The PDK used here is ASAP7 with modified .lib files: the timing, capacitance and power values were changed, while the .lef, .gds and wire RC files are unchanged. All results below are for the modified .lib, and differ from what the original PDK gives.

**config.mk**
```make
export PLATFORM = asap7
export DESIGN_NAME = cs_trgt_fringe_mux
export DESIGN_NICKNAME = d
export VERILOG_FILES = /design/src/rtl/cs_fringe_pkg.sv /design/src/rtl/cs_rr_arb.sv /design/src/rtl/cs_trgt_fringe_mux.sv
export SDC_FILE = /design/constraint.sdc
export NUM_CORES = 1
export LEC_CHECK = 0
export ABC_CLOCK_PERIOD_IN_PS = 670
export BUFFER_PORTS_ARGS = -buffer_cell BUFx3_ASAP7_75t_R
export CAP_MARGIN = 15
export CORE_ASPECT_RATIO = 2
export CORE_MARGIN = 1
export CORE_UTILIZATION = 35
export CORNER = WC
export CTS_BUF_LIST = BUFx8_ASAP7_75t_R
export DETAILED_ROUTE_END_ITERATION = 7
export SLEW_MARGIN = 20
export SYNTH_ARGS = -nofsm -noshare
export SYNTH_HDL_FRONTEND = slang
export SYNTH_HIERARCHICAL = 1
export SYNTH_MINIMUM_KEEP_SIZE = 0
export SYNTH_SLANG_ARGS = --single-unit
export WC_NLDM_LIB_FILES = /design/modified/asap7sc7p5t_AO_RVT_SS_nldm_211120.lib /design/modified/asap7sc7p5t_INVBUF_RVT_SS_nldm_220122.lib /design/modified/asap7sc7p5t_OA_RVT_SS_nldm_211120.lib /design/modified/asap7sc7p5t_SIMPLE_RVT_SS_nldm_211120.lib /design/modified/asap7sc7p5t_SEQ_RVT_SS_nldm_220123.lib
```
**constraint.sdc**
```tcl
# times in ps, capacitances in fF
create_clock -name clk_i -period 670 [get_ports clk_i]
set_input_delay 67 -clock clk_i [delete_from_list [all_inputs] [get_ports clk_i]]
set_output_delay 67 -clock clk_i [all_outputs]
set_load 0.5 [all_outputs]
```
**src/rtl/cs_fringe_pkg.sv**
```systemverilog
// Shared types and helpers for the cs fringe controllers (target and initiator side).
package cs_fringe_pkg;

  typedef enum logic [1:0] {
    IDLE,
    PUT,
    GET,
    WAIT
  } fringe_state_e;

  // Default watchdog budget, in utility-clock cycles, for a download to arrive.
  localparam int unsigned WDOG_DEFAULT = 10000;

  // Channel index width; at least one bit even for a single channel.
  function automatic int unsigned ch_w(input int unsigned n);
    return (n > 1) ? $clog2(n) : 1;
  endfunction

  // Width of a fringe vector: {wen/valid, data}.
  function automatic int unsigned vec_w(input int unsigned dw);
    return dw + 1;
  endfunction

endpackage

```
**src/rtl/cs_rr_arb.sv**
```systemverilog
// Round-robin picker: first requester at or after ptr, as a one-hot grant and an index.
module cs_rr_arb
  import cs_fringe_pkg::*;
#(
  parameter int unsigned NUM_CH = 4
) (
  input  logic [NUM_CH-1:0]       req,
  input  logic [ch_w(NUM_CH)-1:0] ptr,
  output logic [NUM_CH-1:0]       gnt_c,
  output logic [ch_w(NUM_CH)-1:0] idx_c
);

  localparam int unsigned CHW = ch_w(NUM_CH);

  int unsigned pos;
  logic        hit;

  // Scan requesters starting at ptr and wrapping; the first one found wins.
  always_comb begin
    gnt_c = '0;
    idx_c = '0;
    hit   = 1'b0;
    pos   = 0;
    for (int unsigned i = 0; i < NUM_CH; i++) begin
      pos = (32'(ptr) + i) % NUM_CH;
      if (!hit && req[CHW'(pos)]) begin
        hit   = 1'b1;
        idx_c = CHW'(pos);
      end
    end
    if (hit) begin
      gnt_c[idx_c] = 1'b1;
    end
  end

endmodule

```
**src/rtl/cs_trgt_fringe_mux.sv**
```systemverilog
// Target-side fringe controller: freezes a mission clock per event, uploads the
// sampled SUT vector, waits for the download, drives it to the SUT and releases the clock.
module cs_trgt_fringe_mux
  import cs_fringe_pkg::*;
#(
  parameter int unsigned NUM_CH   = 4,
  parameter int unsigned DW       = 8,
  parameter int unsigned WDOG_MAX = WDOG_DEFAULT
) (
  input  logic                     clk_i,
  input  logic                     rst_i,
  input  logic [NUM_CH-1:0]        evt_i,
  input  logic [NUM_CH-1:0]        ch_en_i,
  input  logic                     ul_valid_i,
  input  logic [DW-1:0]            ul_data_i,
  output logic [NUM_CH-1:0]        freeze_clk_o,
  output logic [NUM_CH-1:0]        dl_wen_o,
  output logic [NUM_CH*DW-1:0]     dl_data_o,
  output logic                     put_req_o,
  output logic [ch_w(NUM_CH)-1:0]  put_ch_o,
  output logic [DW:0]              put_data_o,
  input  logic                     put_ack_i,
  output logic                     get_req_o,
  output logic [ch_w(NUM_CH)-1:0]  get_ch_o,
  input  logic                     get_vld_i,
  input  logic [DW:0]              get_data_i,
  output logic [NUM_CH-1:0]        err_timeout_o,
  output logic [NUM_CH-1:0]        err_overrun_o,
  output logic                     busy_o
);

  localparam int unsigned CHW = ch_w(NUM_CH);
  localparam int unsigned VW  = vec_w(DW);
  localparam int unsigned WDW = $clog2(WDOG_MAX + 1);

  fringe_state_e     state;
  logic [CHW-1:0]    cur_ch;
  logic [CHW-1:0]    rr_ptr;
  logic [CHW-1:0]    nxt_ptr_c;
  logic [NUM_CH-1:0] pending;
  logic [VW-1:0]     snap [NUM_CH];
  logic [WDW-1:0]    wdog;
  logic [NUM_CH-1:0] arb_gnt_c;
  logic [CHW-1:0]    arb_idx_c;

  cs_rr_arb #(
    .NUM_CH (NUM_CH)
  ) u_arb (
    .req   (pending),
    .ptr   (rr_ptr),
    .gnt_c (arb_gnt_c),
    .idx_c (arb_idx_c)
  );

  // Round-robin pointer moves to the channel after the one just served.
  assign nxt_ptr_c = (32'(cur_ch) == NUM_CH - 1) ? '0 : cur_ch + 1'b1;

  // Busy while a transaction is in flight or any channel still waits for service.
  assign busy_o = (state != IDLE) || (|pending);

  // Service FSM plus per-channel event capture.
  always_ff @(posedge clk_i) begin
    if (rst_i) begin
      state         <= IDLE;
      cur_ch        <= '0;
      rr_ptr        <= '0;
      pending       <= '0;
      wdog          <= '0;
      for (int k = 0; k < NUM_CH; k++) begin
        snap[k] <= '0;
      end
      freeze_clk_o  <= '0;
      dl_wen_o      <= '0;
      dl_data_o     <= '0;
      put_req_o     <= 1'b0;
      put_ch_o      <= '0;
      put_data_o    <= '0;
      get_req_o     <= 1'b0;
      get_ch_o      <= '0;
      err_timeout_o <= '0;
      err_overrun_o <= '0;
    end else begin
      unique case (state)
        IDLE: begin
          if (|arb_gnt_c) begin
            state      <= PUT;
            cur_ch     <= arb_idx_c;
            put_req_o  <= 1'b1;
            put_ch_o   <= arb_idx_c;
            put_data_o <= snap[arb_idx_c];
          end
        end
        PUT: begin
          // Download request is raised on the ack edge; vld is only looked at from WAIT on.
          if (put_ack_i) begin
            put_req_o <= 1'b0;
            get_req_o <= 1'b1;
            get_ch_o  <= cur_ch;
            wdog      <= '0;
            state     <= WAIT;
          end
        end
        GET: begin
          get_req_o <= 1'b1;
          get_ch_o  <= cur_ch;
          wdog      <= '0;
          state     <= WAIT;
        end
        WAIT: begin
          if (get_vld_i) begin
            get_req_o                          <= 1'b0;
            dl_wen_o[cur_ch]                   <= get_data_i[DW];
            dl_data_o[int'(cur_ch)*DW +: DW]   <= get_data_i[DW-1:0];
            pending[cur_ch]                    <= 1'b0;
            freeze_clk_o[cur_ch]               <= 1'b0;
            rr_ptr                             <= nxt_ptr_c;
            state                              <= IDLE;
          end else if (wdog == WDW'(WDOG_MAX - 1)) begin
            get_req_o             <= 1'b0;
            err_timeout_o[cur_ch] <= 1'b1;
            pending[cur_ch]       <= 1'b0;
            freeze_clk_o[cur_ch]  <= 1'b0;
            rr_ptr                <= nxt_ptr_c;
            state                 <= IDLE;
          end else begin
            wdog <= wdog + 1'b1;
          end
        end
        default: state <= IDLE;
      endcase

      // Capture events; a repeat on a still-pending channel only flags overrun.
      for (int k = 0; k < NUM_CH; k++) begin
        if (evt_i[k] && ch_en_i[k]) begin
          if (pending[k]) begin
            err_overrun_o[k] <= 1'b1;
          end else begin
            pending[k]      <= 1'b1;
            freeze_clk_o[k] <= 1'b1;
            snap[k]         <= {ul_valid_i, ul_data_i};
          end
        end
      end
    end
  end

endmodule
```
**asap7_excerpts/config.mk**
```make
# From asap7/config.mk (excerpt)
# The design's config.mk overrides what is set with ?=.
export DONT_USE_CELLS          = *x1p*_ASAP7* *xp*_ASAP7*
export DONT_USE_CELLS          += SDF* ICG*
export PLACE_DENSITY ?= 0.60
export MIN_ROUTING_LAYER       ?= M2
export MIN_CLK_ROUTING_LAYER   ?= M4
export MAX_ROUTING_LAYER       ?= M7
```
**asap7_excerpts/tech.lef**
```lef
# From asap7/lef/asap7_tech_1x_201209.lef (excerpt)
LAYER M2
  TYPE ROUTING ;
  DIRECTION HORIZONTAL ;
  WIDTH 0.018 ;
  PITCH 0.045 0.036 ;
END M2
LAYER M3
  TYPE ROUTING ;
  DIRECTION VERTICAL ;
  PITCH 0.036 ;
  WIDTH 0.018 ;
END M3
LAYER M4
  TYPE ROUTING ;
  DIRECTION HORIZONTAL ;
  PITCH 0.048 ;
  WIDTH 0.024 ;
END M4
LAYER M5
  TYPE ROUTING ;
  DIRECTION VERTICAL ;
  PITCH 0.048 ;
  WIDTH 0.024 ;
END M5
LAYER M6
  TYPE ROUTING ;
  DIRECTION HORIZONTAL ;
  PITCH 0.064 ;
  WIDTH 0.032 ;
END M6
LAYER M7
  TYPE ROUTING ;
  DIRECTION VERTICAL ;
  PITCH 0.064 ;
  WIDTH 0.032 ;
  TYPE ROUTING ;
  DIRECTION VERTICAL ;
END M7
# From asap7/lef/asap7sc7p5t_28_R_1x_220121a.lef (excerpt)
SITE asap7sc7p5t
  CLASS CORE ;
  SIZE 0.054 BY 0.270 ;
END asap7sc7p5t
```
**asap7_excerpts/setRC.tcl**
```tcl
# From asap7/setRC.tcl (excerpt)
# Resistance in kohm and capacitance in fF, per um of wire. Final timing uses extracted values instead.
set_layer_rc -layer M2 -resistance 4.62311E-02 -capacitance 1.84542E-01
set_layer_rc -layer M3 -resistance 3.63251E-02 -capacitance 1.53955E-01
set_layer_rc -layer M4 -resistance 2.03083E-02 -capacitance 1.89434E-01
set_layer_rc -layer M5 -resistance 1.93005E-02 -capacitance 1.71593E-01
set_layer_rc -layer M6 -resistance 1.18619E-02 -capacitance 1.76146E-01
set_layer_rc -layer M7 -resistance 1.25311E-02 -capacitance 1.47030E-01
set_wire_rc -signal -resistance 3.23151E-02 -capacitance 1.73323E-01
set_wire_rc -clock -resistance 5.13971E-02 -capacitance 1.44549E-01
```
**asap7_excerpts/modified/cells.lib**
```liberty
/* Modified .lib (not the original ASAP7 values) */
/* Excerpt of the modified library that the flow read. Cells: for some kinds of gate, the type with
   the most total area after synthesis of the first run. Some cells of the worst setup path after
   layout of the first run are included. Delay tables are given for some arcs of that path, cut to
   the rows and columns near its slews and loads. Of an arc's conditions, only those that set its
   delay on the path are kept. The other tables are samples, cut to their first index points. Units
   and nominal conditions, the same in each file, are given once. Other cells, attributes and tables
   are omitted. */
/* /design/modified/asap7sc7p5t_AO_RVT_SS_nldm_211120.lib (modified) */
library (asap7sc7p5t_AO_RVT_SS_nldm_211120) {
  delay_model : table_lookup;
  capacitive_load_unit (1,ff);
  leakage_power_unit : "1pW";
  time_unit : "1ps";
  voltage_unit : "1V";
  input_threshold_pct_fall : 50;
  input_threshold_pct_rise : 50;
  nom_voltage : 0.63;
  output_threshold_pct_fall : 50;
  output_threshold_pct_rise : 50;
  slew_lower_threshold_pct_fall : 10;
  slew_lower_threshold_pct_rise : 10;
  slew_upper_threshold_pct_fall : 90;
  slew_upper_threshold_pct_rise : 90;
  lu_table_template (delay_template_7x7_x1) {
    variable_1 : input_net_transition;
    variable_2 : total_output_net_capacitance;
  }
  cell (AO22x1_ASAP7_75t_R) {
    area : 0.13122;
    leakage_power () {
      value : 2552.1;
    }
    pin (Y) {
      direction : output;
      function : "(A1 * A2) + (B1 * B2)";
      max_capacitance : 46.08;
      timing () {
        related_pin : "A1";
        timing_sense : positive_unate;
        timing_type : combinational;
        cell_rise (delay_template_7x7_x1) {
          index_1 ("5, 10");
          index_2 ("0.72, 1.44, 2.88");
          values ( \
            "26.3729, 31.285, 39.9427", \
            "27.5466, 32.4582, 41.1135" \
          );
        }
      }
    }
    pin (A1) {
      direction : input;
      capacitance : 0.437743;
    }
    pin (A2) {
      direction : input;
      capacitance : 0.479656;
    }
    pin (B1) {
      direction : input;
      capacitance : 0.465961;
    }
    pin (B2) {
      direction : input;
      capacitance : 0.49818;
    }
  }
}
/* /design/modified/asap7sc7p5t_INVBUF_RVT_SS_nldm_220122.lib (modified) */
library (asap7sc7p5t_INVBUF_RVT_SS_nldm_211120) {
  lu_table_template (delay_template_7x7_x1) {
    variable_1 : input_net_transition;
    variable_2 : total_output_net_capacitance;
  }
  cell (BUFx2_ASAP7_75t_R) {
    area : 0.0729;
    leakage_power () {
      value : 2432.81;
    }
    pin (Y) {
      direction : output;
      function : "A";
      max_capacitance : 92.16;
      timing () {
        related_pin : "A";
        timing_sense : positive_unate;
        timing_type : combinational;
        cell_rise (delay_template_7x7_x1) {
          index_1 ("5, 10");
          index_2 ("1.44, 2.88, 5.76");
          values ( \
            "35.3903, 43.072, 57.0798", \
            "38.1411, 45.8571, 59.7209" \
          );
        }
      }
    }
    pin (A) {
      direction : input;
      capacitance : 0.572345;
    }
  }
  cell (INVx1_ASAP7_75t_R) {
    area : 0.04374;
    leakage_power () {
      value : 1180.95;
    }
    pin (Y) {
      direction : output;
      function : "!A";
      max_capacitance : 46.08;
      timing () {
        related_pin : "A";
        timing_sense : negative_unate;
        timing_type : combinational;
        cell_rise (delay_template_7x7_x1) {
          index_1 ("5, 10, 20");
          index_2 ("0.72, 1.44, 2.88");
          values ( \
            "10.8303, 15.9394, 26.0278", \
            "12.759, 17.9034, 28.0033", \
            "16.5789, 21.8314, 31.954" \
          );
        }
      }
    }
    pin (A) {
      direction : input;
      capacitance : 0.775546;
    }
  }
}
/* /design/modified/asap7sc7p5t_OA_RVT_SS_nldm_211120.lib (modified) */
library (asap7sc7p5t_OA_RVT_SS_nldm_211120) {
  lu_table_template (delay_template_7x7_x1) {
    variable_1 : input_net_transition;
    variable_2 : total_output_net_capacitance;
  }
  power_lut_template (power_template_7x7_x1) {
    variable_1 : input_transition_time;
    variable_2 : total_output_net_capacitance;
  }
  cell (OA211x2_ASAP7_75t_R) {
    area : 0.11664;
    leakage_power () {
      value : 4893.49;
    }
    pin (Y) {
      direction : output;
      function : "(A1 * B * C) + (A2 * B * C)";
      max_capacitance : 92.16;
      timing () {
        related_pin : "B";
        timing_sense : positive_unate;
        timing_type : combinational;
        when : "(A1 * A2 * C)";
        cell_fall (delay_template_7x7_x1) {
          index_1 ("20, 40, 80");
          index_2 ("1.44, 2.88, 5.76");
          values ( \
            "46.6329, 51.6733, 59.5846", \
            "52.3227, 57.3597, 65.3092", \
            "64.6357, 69.5396, 77.4475" \
          );
        }
      }
      internal_power () {
        related_pin : "C";
        when : "(!A1 * A2 * B)";
        rise_power (power_template_7x7_x1) {
          index_1 ("5, 10, 20");
          index_2 ("1.44, 2.88, 5.76");
          values ( \
            "0.121131, 0.124306, 0.128819", \
            "0.120562, 0.123745, 0.128301", \
            "0.119559, 0.122995, 0.127487" \
          );
        }
      }
    }
    pin (A1) {
      direction : input;
      capacitance : 0.420842;
    }
    pin (A2) {
      direction : input;
      capacitance : 0.447705;
    }
    pin (B) {
      direction : input;
      capacitance : 0.339396;
    }
    pin (C) {
      direction : input;
      capacitance : 0.348895;
    }
  }
  cell (OA21x2_ASAP7_75t_R) {
    area : 0.10206;
    pin (Y) {
      direction : output;
      function : "(A1 * B) + (A2 * B)";
      max_capacitance : 92.16;
      timing () {
        related_pin : "A2";
        timing_sense : positive_unate;
        timing_type : combinational;
        cell_fall (delay_template_7x7_x1) {
          index_1 ("20, 40, 80");
          index_2 ("11.52, 23.04");
          values ( \
            "56.2007, 79.2535", \
            "60.9945, 84.0537", \
            "70.0274, 93.0277" \
          );
        }
      }
    }
    pin (A1) {
      direction : input;
      capacitance : 0.477095;
    }
    pin (A2) {
      direction : input;
      capacitance : 0.504919;
    }
    pin (B) {
      direction : input;
      capacitance : 0.494395;
    }
  }
}
/* /design/modified/asap7sc7p5t_SIMPLE_RVT_SS_nldm_211120.lib (modified) */
library (asap7sc7p5t_SIMPLE_RVT_SS_nldm_211120) {
  lu_table_template (delay_template_7x7_x1) {
    variable_1 : input_net_transition;
    variable_2 : total_output_net_capacitance;
  }
  power_lut_template (power_template_7x7_x1) {
    variable_1 : input_transition_time;
    variable_2 : total_output_net_capacitance;
  }
  cell (AND3x1_ASAP7_75t_R) {
    area : 0.08748;
    leakage_power () {
      value : 2050.61;
    }
    pin (Y) {
      direction : output;
      function : "(A * B * C)";
      max_capacitance : 46.08;
      timing () {
        related_pin : "A";
        timing_sense : positive_unate;
        timing_type : combinational;
        cell_rise (delay_template_7x7_x1) {
          index_1 ("5, 10, 20");
          index_2 ("0.72, 1.44");
          values ( \
            "29.1267, 34.4253", \
            "30.2261, 35.4935", \
            "32.7463, 38.0291" \
          );
        }
      }
    }
    pin (A) {
      direction : input;
      capacitance : 0.510261;
    }
    pin (B) {
      direction : input;
      capacitance : 0.475354;
    }
    pin (C) {
      direction : input;
      capacitance : 0.474619;
    }
  }
  cell (NAND2x1_ASAP7_75t_R) {
    area : 0.08748;
    leakage_power () {
      value : 1784.83;
    }
    pin (Y) {
      direction : output;
      function : "(!A) + (!B)";
      max_capacitance : 46.08;
      timing () {
        related_pin : "A";
        timing_sense : negative_unate;
        timing_type : combinational;
        cell_rise (delay_template_7x7_x1) {
          index_1 ("5, 10");
          index_2 ("0.72, 1.44");
          values ( \
            "17.5116, 23.0643", \
            "19.4351, 25.0355" \
          );
        }
      }
      internal_power () {
        related_pin : "B";
        rise_power (power_template_7x7_x1) {
          index_1 ("5, 10, 20");
          index_2 ("0.72, 1.44, 2.88");
          values ( \
            "0.181156, 0.186822, 0.190944", \
            "0.173716, 0.180811, 0.185725", \
            "0.167938, 0.171765, 0.178929" \
          );
        }
      }
    }
    pin (A) {
      direction : input;
      capacitance : 1.26711;
    }
    pin (B) {
      direction : input;
      capacitance : 1.26649;
    }
  }
  cell (NOR2x1_ASAP7_75t_R) {
    area : 0.08748;
    leakage_power () {
      value : 2258.73;
    }
    pin (Y) {
      direction : output;
      function : "(!A * !B)";
      max_capacitance : 46.08;
      timing () {
        related_pin : "A";
        timing_sense : negative_unate;
        timing_type : combinational;
        cell_rise (delay_template_7x7_x1) {
          index_1 ("5, 10");
          index_2 ("0.72, 1.44");
          values ( \
            "17.4309, 23.2435", \
            "19.471, 25.3267" \
          );
        }
      }
    }
    pin (A) {
      direction : input;
      capacitance : 1.3633;
    }
    pin (B) {
      direction : input;
      capacitance : 1.3857;
    }
  }
  cell (OR3x1_ASAP7_75t_R) {
    area : 0.08748;
    leakage_power () {
      value : 2751.98;
    }
    pin (Y) {
      direction : output;
      function : "(A) + (B) + (C)";
      max_capacitance : 46.08;
    }
    pin (A) {
      direction : input;
      capacitance : 0.642539;
    }
    pin (B) {
      direction : input;
      capacitance : 0.597757;
    }
    pin (C) {
      direction : input;
      capacitance : 0.598366;
    }
  }
  cell (OR4x1_ASAP7_75t_R) {
    area : 0.10206;
    pin (Y) {
      direction : output;
      function : "(A) + (B) + (C) + (D)";
      max_capacitance : 46.08;
      timing () {
        related_pin : "D";
        timing_sense : positive_unate;
        timing_type : combinational;
        cell_fall (delay_template_7x7_x1) {
          index_1 ("40, 80");
          index_2 ("0.72, 1.44, 2.88");
          values ( \
            "94.3377, 103.826, 118.956", \
            "102.561, 112.17, 127.356" \
          );
        }
      }
    }
    pin (A) {
      direction : input;
      capacitance : 0.648166;
    }
    pin (B) {
      direction : input;
      capacitance : 0.59656;
    }
    pin (C) {
      direction : input;
      capacitance : 0.591848;
    }
    pin (D) {
      direction : input;
      capacitance : 0.614187;
    }
  }
  cell (OR5x1_ASAP7_75t_R) {
    area : 0.11664;
    pin (Y) {
      direction : output;
      function : "(A) + (B) + (C) + (D) + (E)";
      max_capacitance : 46.08;
      timing () {
        related_pin : "E";
        timing_sense : positive_unate;
        timing_type : combinational;
        cell_fall (delay_template_7x7_x1) {
          index_1 ("40, 80, 160");
          index_2 ("0.72, 1.44, 2.88, 5.76");
          values ( \
            "115.195, 125.811, 142.62, 169.694", \
            "122.959, 133.535, 150.275, 177.399", \
            "132.183, 143.276, 160.617, 188.395" \
          );
        }
      }
    }
    pin (A) {
      direction : input;
      capacitance : 0.565178;
    }
    pin (B) {
      direction : input;
      capacitance : 0.508645;
    }
    pin (C) {
      direction : input;
      capacitance : 0.506837;
    }
    pin (D) {
      direction : input;
      capacitance : 0.508335;
    }
    pin (E) {
      direction : input;
      capacitance : 0.551854;
    }
  }
}
/* /design/modified/asap7sc7p5t_SEQ_RVT_SS_nldm_220123.lib (modified) */
library (asap7sc7p5t_SEQ_RVT_SS_nldm_220123) {
  lu_table_template (delay_template_7x7) {
    variable_1 : input_net_transition;
    variable_2 : total_output_net_capacitance;
  }
  power_lut_template (passive_power_template_7x1) {
    variable_1 : input_transition_time;
  }
  cell (DFFHQNx1_ASAP7_75t_R) {
    area : 0.2916;
    leakage_power () {
      value : 6453.89;
    }
    pin (QN) {
      direction : output;
      function : "IQN";
      max_capacitance : 46.08;
      timing () {
        related_pin : "CLK";
        timing_sense : non_unate;
        timing_type : rising_edge;
        cell_fall (delay_template_7x7) {
          index_1 ("20, 40");
          index_2 ("2.88, 5.76, 11.52");
          values ( \
            "109.167, 130.887, 166.385", \
            "116.954, 138.678, 174.24" \
          );
        }
      }
    }
    pin (CLK) {
      direction : input;
      capacitance : 0.41984;
      internal_power () {
        when : "(!D * !QN)";
        fall_power (passive_power_template_7x1) {
          index_1 ("5, 10");
          values ( \
            "0.491919, 0.489627" \
          );
        }
      }
    }
    pin (D) {
      direction : input;
      capacitance : 0.493242;
    }
    ff (IQN,IQNN) {
      clocked_on : "CLK";
      next_state : "!D";
    }
  }
}
```
The following results are with the modified .lib, not the original.
### Use of the excerpt's cells after synthesis of the first run

Instances and area:

| library cell | count | area of all instances (sq um) |
|---|---|---|
| DFFHQNx1 | 121 | 35.284 |
| OA211x2 | 81 | 9.448 |
| NAND2x1 | 76 | 6.648 |
| BUFx2 | 85 | 6.196 |
| INVx1 | 124 | 5.424 |
| AO22x1 | 37 | 4.855 |
| NOR2x1 | 29 | 2.537 |
| OR3x1 | 23 | 2.012 |
| AND3x1 | 20 | 1.750 |
| OR4x1 | 16 | 1.633 |
| OA21x2 | 14 | 1.429 |
| OR5x1 | 5 | 0.583 |
| other types (19) | 66 | 7.538 |
| total | 697 | 85.337 |

### Worst setup path after layout of the first run, arc by arc

Extracted parasitics: loads include the wires, and delays are computed at the effective capacitance, not at the whole load.

| launch | value |
|---|---|
| kind | reg2reg |
| clock arrival at the launching flip-flop | 142.3 ps |

Arc by arc:

| library cell | pins | transitions | input wire delay (ps) | input slew (ps) | fanout | load capacitance (fF) | cell delay (ps) |
|---|---|---|---|---|---|---|---|
| DFFHQNx1 | CLK->QN | rise->fall | 0.0 | 32.4 | 4 | 3.62 | 119.3 |
| OR4x1 | D->Y | fall->fall | 0.6 | 72.4 | 3 | 2.06 | 117.0 |
| OR5x1 | E->Y | fall->fall | 0.2 | 56.2 | 3 | 2.48 | 140.8 |
| OA21x2 | A2->Y | fall->fall | 0.4 | 68.8 | 31 | 22.56 | 86.6 |
| OR5x1 | E->Y | fall->fall | 6.4 | 108.3 | 1 | 0.37 | 121.0 |
| OA211x2 | B->Y | fall->fall | 0.0 | 36.2 | 1 | 0.58 | 48.2 |

| at the end point | value |
|---|---|
| arrival | 783.0 ps |
| data required time | 805.6 ps |
| setup slack | 22.6 ps |

The following results are with the modified .lib, not the original.
==> results of run 1 <==
[critical path, delay by kind of cell (launching register included)]
kind	cells	cell delay, ps
and+or+nand+nor	3	379
DFF	1	119
AOI/OAI and AO/OA	2	135
[cell usage after synthesis (4+ instances only)]
cell      count  share of area [%]
INVx1       124                6.4
DFFHQNx1    121                 41
BUFx2        85                7.3
OA211x2      81                 11
NAND2x1      76                7.8
AO22x1       37                5.7
NOR2x1       29                3.0
OR3x1        23                2.4
AND3x1       20                2.1
OR4x1        16                1.9
OA21x2       14                1.7
AO21x1       11                1.1
AND2x2       10                1.0
BUFx6f        8                1.4
AO221x1       6                1.0
OAI21x1       6               0.82
AOI21x1       5               0.68
OR5x1         5               0.68
BUFx3         4               0.41
[routing by layer]
metal  GRT usage, %  up-vias  wire, µm
M3             15.3      223       967
M7                0        -         0
M2             14.5     3230       678
M6                0        0         0
M5             2.57        0        58
M4             2.56       55       121
M1                -     2428         -
[where the power goes]
part	switching [mW]	total [mW]	internal, mW
registers	0.00586	0.203	0.196
logic	0.0350	0.0648	0.0283
clock network	0.0636	0.138	0.0743
[area by class of cell]
| class | instances | area [µm²] | area share, % |
|---|---|---|---|
| Clock inverter | 8 | 0.467 | 0.470 |
| Clock buffer | 23 | 4.02 | 4.06 |
| Inverter | 126 | 5.58 | 5.63 |
| Timing Repair Buffer | 152 | 12.6 | 12.7 |
| Tap cell | 162 | 4.72 | 4.76 |
| Sequential cell | 121 | 35.3 | 35.6 |
| Multi-Input combinational cell | 352 | 36.5 | 36.8 |
[path summary, 6_finish.rpt]
| path | depth (start not counted) | from | end | slack [ps] |
|---|---|---|---|---|
| max | 5 | wdog[3]$_SDFFE_PP0P_ | freeze_clk_o[3]$_SDFF_PP0_ | 23 |
| min | 3 | rst_i | pending[0]$_SDFF_PP0_ | 15 |
| max reg2reg | 5 | wdog[3]$_SDFFE_PP0P_ | freeze_clk_o[3]$_SDFF_PP0_ | 23 |
| min reg2reg | 1 | err_timeout_o[3]$_SDFFE_PP0P_ | err_timeout_o[3]$_SDFFE_PP0P_ | 93 |
[metrics by stage]
stage | instance area [µm²] | TNS [ps] | hold WS, ps
3_3_place_gp | 91.5 | 0 | 91.6
4_1_cts | 99.0 | 0 | 0.515
2_1_floorplan | 85.5 | -434 | 72.5
3_5_place_dp | 91.5 | 0 | 90.9
6_report | 99.2 | 0 | 15.2
5_1_grt | 99.2 | 0 | 5.31
[what timing repair did]
action,CTS,global route
endpoints found under the setup margin,0,9
endpoints found under the hold margin,83,7
hold buffers,41,2
resized for setup,0,1
[flip-flops by register name, indices dropped and copies added (netlist names)]
signal and cells:
err_overrun_o 4, err_timeout_o 4, pending 4, freeze_clk_o 4, cur_ch 2, snap 36, dl_wen_o 4, get_req_o 1
get_ch_o 2, rr_ptr 2, put_req_o 1, dl_data_o 32, state 2, wdog 14, put_data_o 9
[cell families after synthesis]
group / after synthesis / synth area share [%]
buf+inv: 224 / 15.9
simple gates: 187 / 19.8
compound gates: 165 / 22.9
flops: 121 / 41.3
==> impl_metrics.json, run 1 <==
{
  "layout-drive-gt1-share_pct": 37.7,
  "finalCritPeriodShare_pct": 96.6,
  "syn_to_final_growth_pct": 16.2,
  "cts_setup_buffers": 0,
  "crit_path_frequent_cell": "OR5x1",
  "grt_max_degree": 44,
  "dieWidth_um": 13.0,
  "fin_crit_ps": 647,
  "crit_path_top_delay_cell": "OR5x1",
  "drt_iter0_drc": 195,
  "drv_slew": 0,
  "row_count": 81,
  "fin_total_pwr_mw": 0.406,
  "ir_drop_mv": 2.01,
  "yosysSeqAreaShare_pct": 41.3,
  "finalWirelength_um": 1830,
  "ys_warn_count": 33,
  "grt_setup_unrepaired": "false",
  "synth_cell_types": 31,
  "diodes": 0,
  "setup_ws_ps": 22.6,
  "cap_viol_max_count": 0,
  "grt_pass1_vias": 5540,
  "nets": 800,
  "io-pin-count": 94,
  "grt_pass1_wl_um": 2830,
  "core_area_um2": 240,
  "final_util_pct": 41.4,
  "critPathKind": "flop to flop",
  "slew_headroom_pct": 34.3,
  "cp_cell_sequence": "OR4x1 -> OR5x1 -> OA21x2 -> OR5x1 -> OA211x2",
  "die_h_um": 24.1,
  "drc": 0,
  "cts_sinks": 121,
  "synth_flop_cell": "DFFHQNx1",
  "arrival_ps": 783,
  "cts_buffer_depth": 2,
  "netlist_area_um2": 85.3,
  "n_fill_cell": 1255,
  "ant_nets": 0,
  "leakagePower_nw": 2280,
  "via_count": 5936,
  "cp_max_fo": 31,
  "dpl.hpwl_um": 1310,
  "io_buffers": 93,
  "status": "complete, no violations",
  "overflow": 0,
  "dieArea_um2": 314,
  "final_common_cell": "INVx1",
  "hold_path_class": "input port to flop",
  "required_ps": 806,
  "cp-start-kind": "flop",
  "cpPeakStageDelay_ps": 141,
  "clock-root-buffer": "BUFx8",
  "report.final.hold_viol_count": 0,
  "worst_setup_path_end_kind": "flop",
  "max_freq_mhz": 1540,
  "syn_avg_cell_area_um2": 0.122,
  "preCtsSetupSlack_ps": 26.3,
  "final_cell_mix": "INVx1, DFFHQNx1, BUFx3, OA211x2, NAND2x1",
  "wl_per_cell_um": 1.93,
  "track_usage_pct": 7.19,
  "gp_congestion": 0.541,
  "firstDrtPassIters": 3,
  "tritoncts": "done",
  "ys_ff_latch": 121,
  "fin_cells": 944,
  "insertion_delay_ps": 142,
  "syn_inst": 697,
  "clk_pin_slew_ps": 32,
  "start_util_pct": 35.6,
  "viasPerCell": 6.29,
  "numCtsBuffers": 17,
  "clock_skew_ps": 9.62,
  "dpl.cell_count": 870,
  "async_flop_share_pct": 0,
  "power_density_mw_per_mm2": 4090,
  "setup_viol": 0,
  "tightest_slew_ps": 210,
  "synth_fp_nets": 727,
  "cts_max_level": 4
}
Power figures use the tool's default switching activity.
==> run 2: changes to the inputs <==
Settings changed: CORE_ASPECT_RATIO 2 to not set.
The following results are with the modified .lib, not the original.
==> run 2 against run 1 <==
- critical path depth unchanged
- clock-buffer cell count decreased by 6
- clock skew rose by 0.58 ps
- sequential share of layout area grew 0.77 points
- register-to-register slack improved by 5 ps
- via count is 0.44% higher
- largest power group unchanged
- sequential power barely moved
- total power down 2.2%
==> impl_metrics.json, run 2 (synthesis gave the netlist of run 1 again) <==
{
  "status": "complete, no violations",
  "reg2regPathDepth": 5,
  "power_density_mw_per_mm2": 4090,
  "arrival_ps": 775,
  "grt_pass1_vias": 5501,
  "grt_pass1_wl_um": 2740,
  "final_cell_mix": "INVx1, DFFHQNx1, BUFx3, OA211x2, NAND2x1",
  "finalCritPeriodShare_pct": 95.9,
  "cp_num_cells": 5,
  "wl_per_cell_um": 1.98,
  "diodes": 0,
  "viasPerCell": 6.68,
  "cts_sinks": 121,
  "tightest_slew_ps": 207,
  "die_h_um": 17.6,
  "setup_viol": 0,
  "grt_max_degree": 78,
  "top_register": "snap",
  "drt_iter0_drc": 145,
  "dieWidth_um": 17.6,
  "dpl.cell_count": 823,
  "cp_max_fo": 31,
  "hold_ws_ps": 7.66,
  "required_ps": 803,
  "dieArea_um2": 310,
  "insertion_delay_ps": 141,
  "crit_path_top_delay_cell": "OR5x1",
  "fin_crit_ps": 642,
  "syn_to_final_growth_pct": 13.8,
  "nets": 796,
  "final_common_cell": "INVx1",
  "max_freq_mhz": 1560,
  "finalWirelength_um": 1770,
  "critPathKind": "flop to flop",
  "via_count": 5962,
  "n_fill_cell": 1197,
  "worst_setup_path_end_kind": "flop",
  "crit_buf_inv": 0,
  "setup_ws_ps": 27.7,
  "clk_pin_slew_ps": 34,
  "cp-start-kind": "flop",
  "holdPathStages": 3,
  "crit_path_frequent_cell": "OR5x1",
  "cpPeakStageDelay_ps": 139,
  "tritoncts": "done",
  "layout-drive-gt1-share_pct": 37.5,
  "ant_nets": 0,
  "cts_setup_buffers": 0,
  "largest_register_ffs": 36,
  "track_usage_pct": 7.02,
  "fin_setup_tns_ps": 0,
  "numCtsBuffers": 17,
  "io_buffers": 93,
  "preCtsSetupSlack_ps": 17.2,
  "hold_path_class": "input port to flop",
  "start_util_pct": 35.7,
  "fin_cells": 892,
  "cts_buffer_depth": 2,
  "ir_drop_mv": 1.20,
  "io-pin-count": 94,
  "leakagePower_nw": 2270,
  "dpl.hpwl_um": 1190,
  "clock-root-buffer": "BUFx8",
  "report.final.hold_viol_count": 0,
  "drc": 0,
  "regArea_um2": 35.3,
  "row_count": 57,
  "slew_headroom_pct": 35.4,
  "grt_setup_unrepaired": "false",
  "core_area_um2": 239,
  "top_regs": "snap: 36 flops, dl_data_o: 32 flops, wdog: 14 flops",
  "cp_cell_sequence": "OR4x1 -> OR5x1 -> OA21x2 -> OR5x1 -> OA211x2",
  "clock_skew_ps": 10.2,
  "multi_input_area_um2": 36.5,
  "gp_congestion": 0.548,
  "cap_viol_max_count": 0,
  "firstDrtPassIters": 4,
  "overflow": 0,
  "crit_family": "simple AND/OR/NAND/NOR gates",
  "drv_slew": 0,
  "cts_max_level": 4
}
run 2: final cells by class:
type / instances / share of cell area [%]
well taps: 114 / 3.42
flip-flops and latches: 121 / 36.3
multi-input cells: 352 / 37.6
clock buffers: 17 / 3.06
clock inverters: 14 / 1.01
repair buffers: 148 / 12.8
inverters: 126 / 5.78
run 2: what timing repair did:
item,in CTS,in global routing
endpoints found under the setup margin,0,9
resized for setup,0,1
hold buffers,36,2
endpoints found under the hold margin,80,4
run 2: routing by layer:
metal	routed length, µm	vias up	GRT usage [%]	share of wire (%)
M1	-	2420	-	-
M2	782	3223	16.7	44
M3	802	255	12.9	45
M4	121	64	2.28	6.8
M5	64	0	2.59	3.6
M6	0	0	0	0
M7	0	-	0	0
run 2: worst reg2reg max path, delay by kind of cell, from the launching register on:
kind,cells,stage delay (ps)
AOI/OAI and AO/OA,2,134
DFF,1,118
and+or+nand+nor,3,382
run 2: path summary, 6_finish.rpt:
| kind | startpoint | endpoint | slack (ps) |
|---|---|---|---|
| worst max-delay path | wdog[3]$_SDFFE_PP0P_ | freeze_clk_o[3]$_SDFF_PP0_ | 28 |
| worst min-delay path | ul_data_i[1] | snap[3][1]$_SDFFCE_PN0P_ | 8 |
| worst max register to register | wdog[3]$_SDFFE_PP0P_ | freeze_clk_o[3]$_SDFF_PP0_ | 28 |
| worst min register to register | rr_ptr[1]$_SDFFE_PP0P_ | rr_ptr[1]$_SDFFE_PP0P_ | 102 |
run 2: through the flow:
stage	utilization (%)	total power [mW]	area [µm²]
final	40.6	0.397	97.1
after global routing	40.6	0.408	97.1
after CTS	40.5	0.399	96.9
after detailed placement	37.7	0.272	90.4
after global placement	37.6	0.272	89.9
after floorplan	-	0.261	85.5
run 2: report_power, final:
| part | switching (mW) | internal (mW) | leakage, nW |
|---|---|---|---|
| logic | 0.0347 | 0.0283 | 1520 |
| registers | 0.00562 | 0.196 | 646 |
| clock network | 0.0711 | 0.0584 | 95.4 |
| total | 0.111 | 0.283 | 2270 |
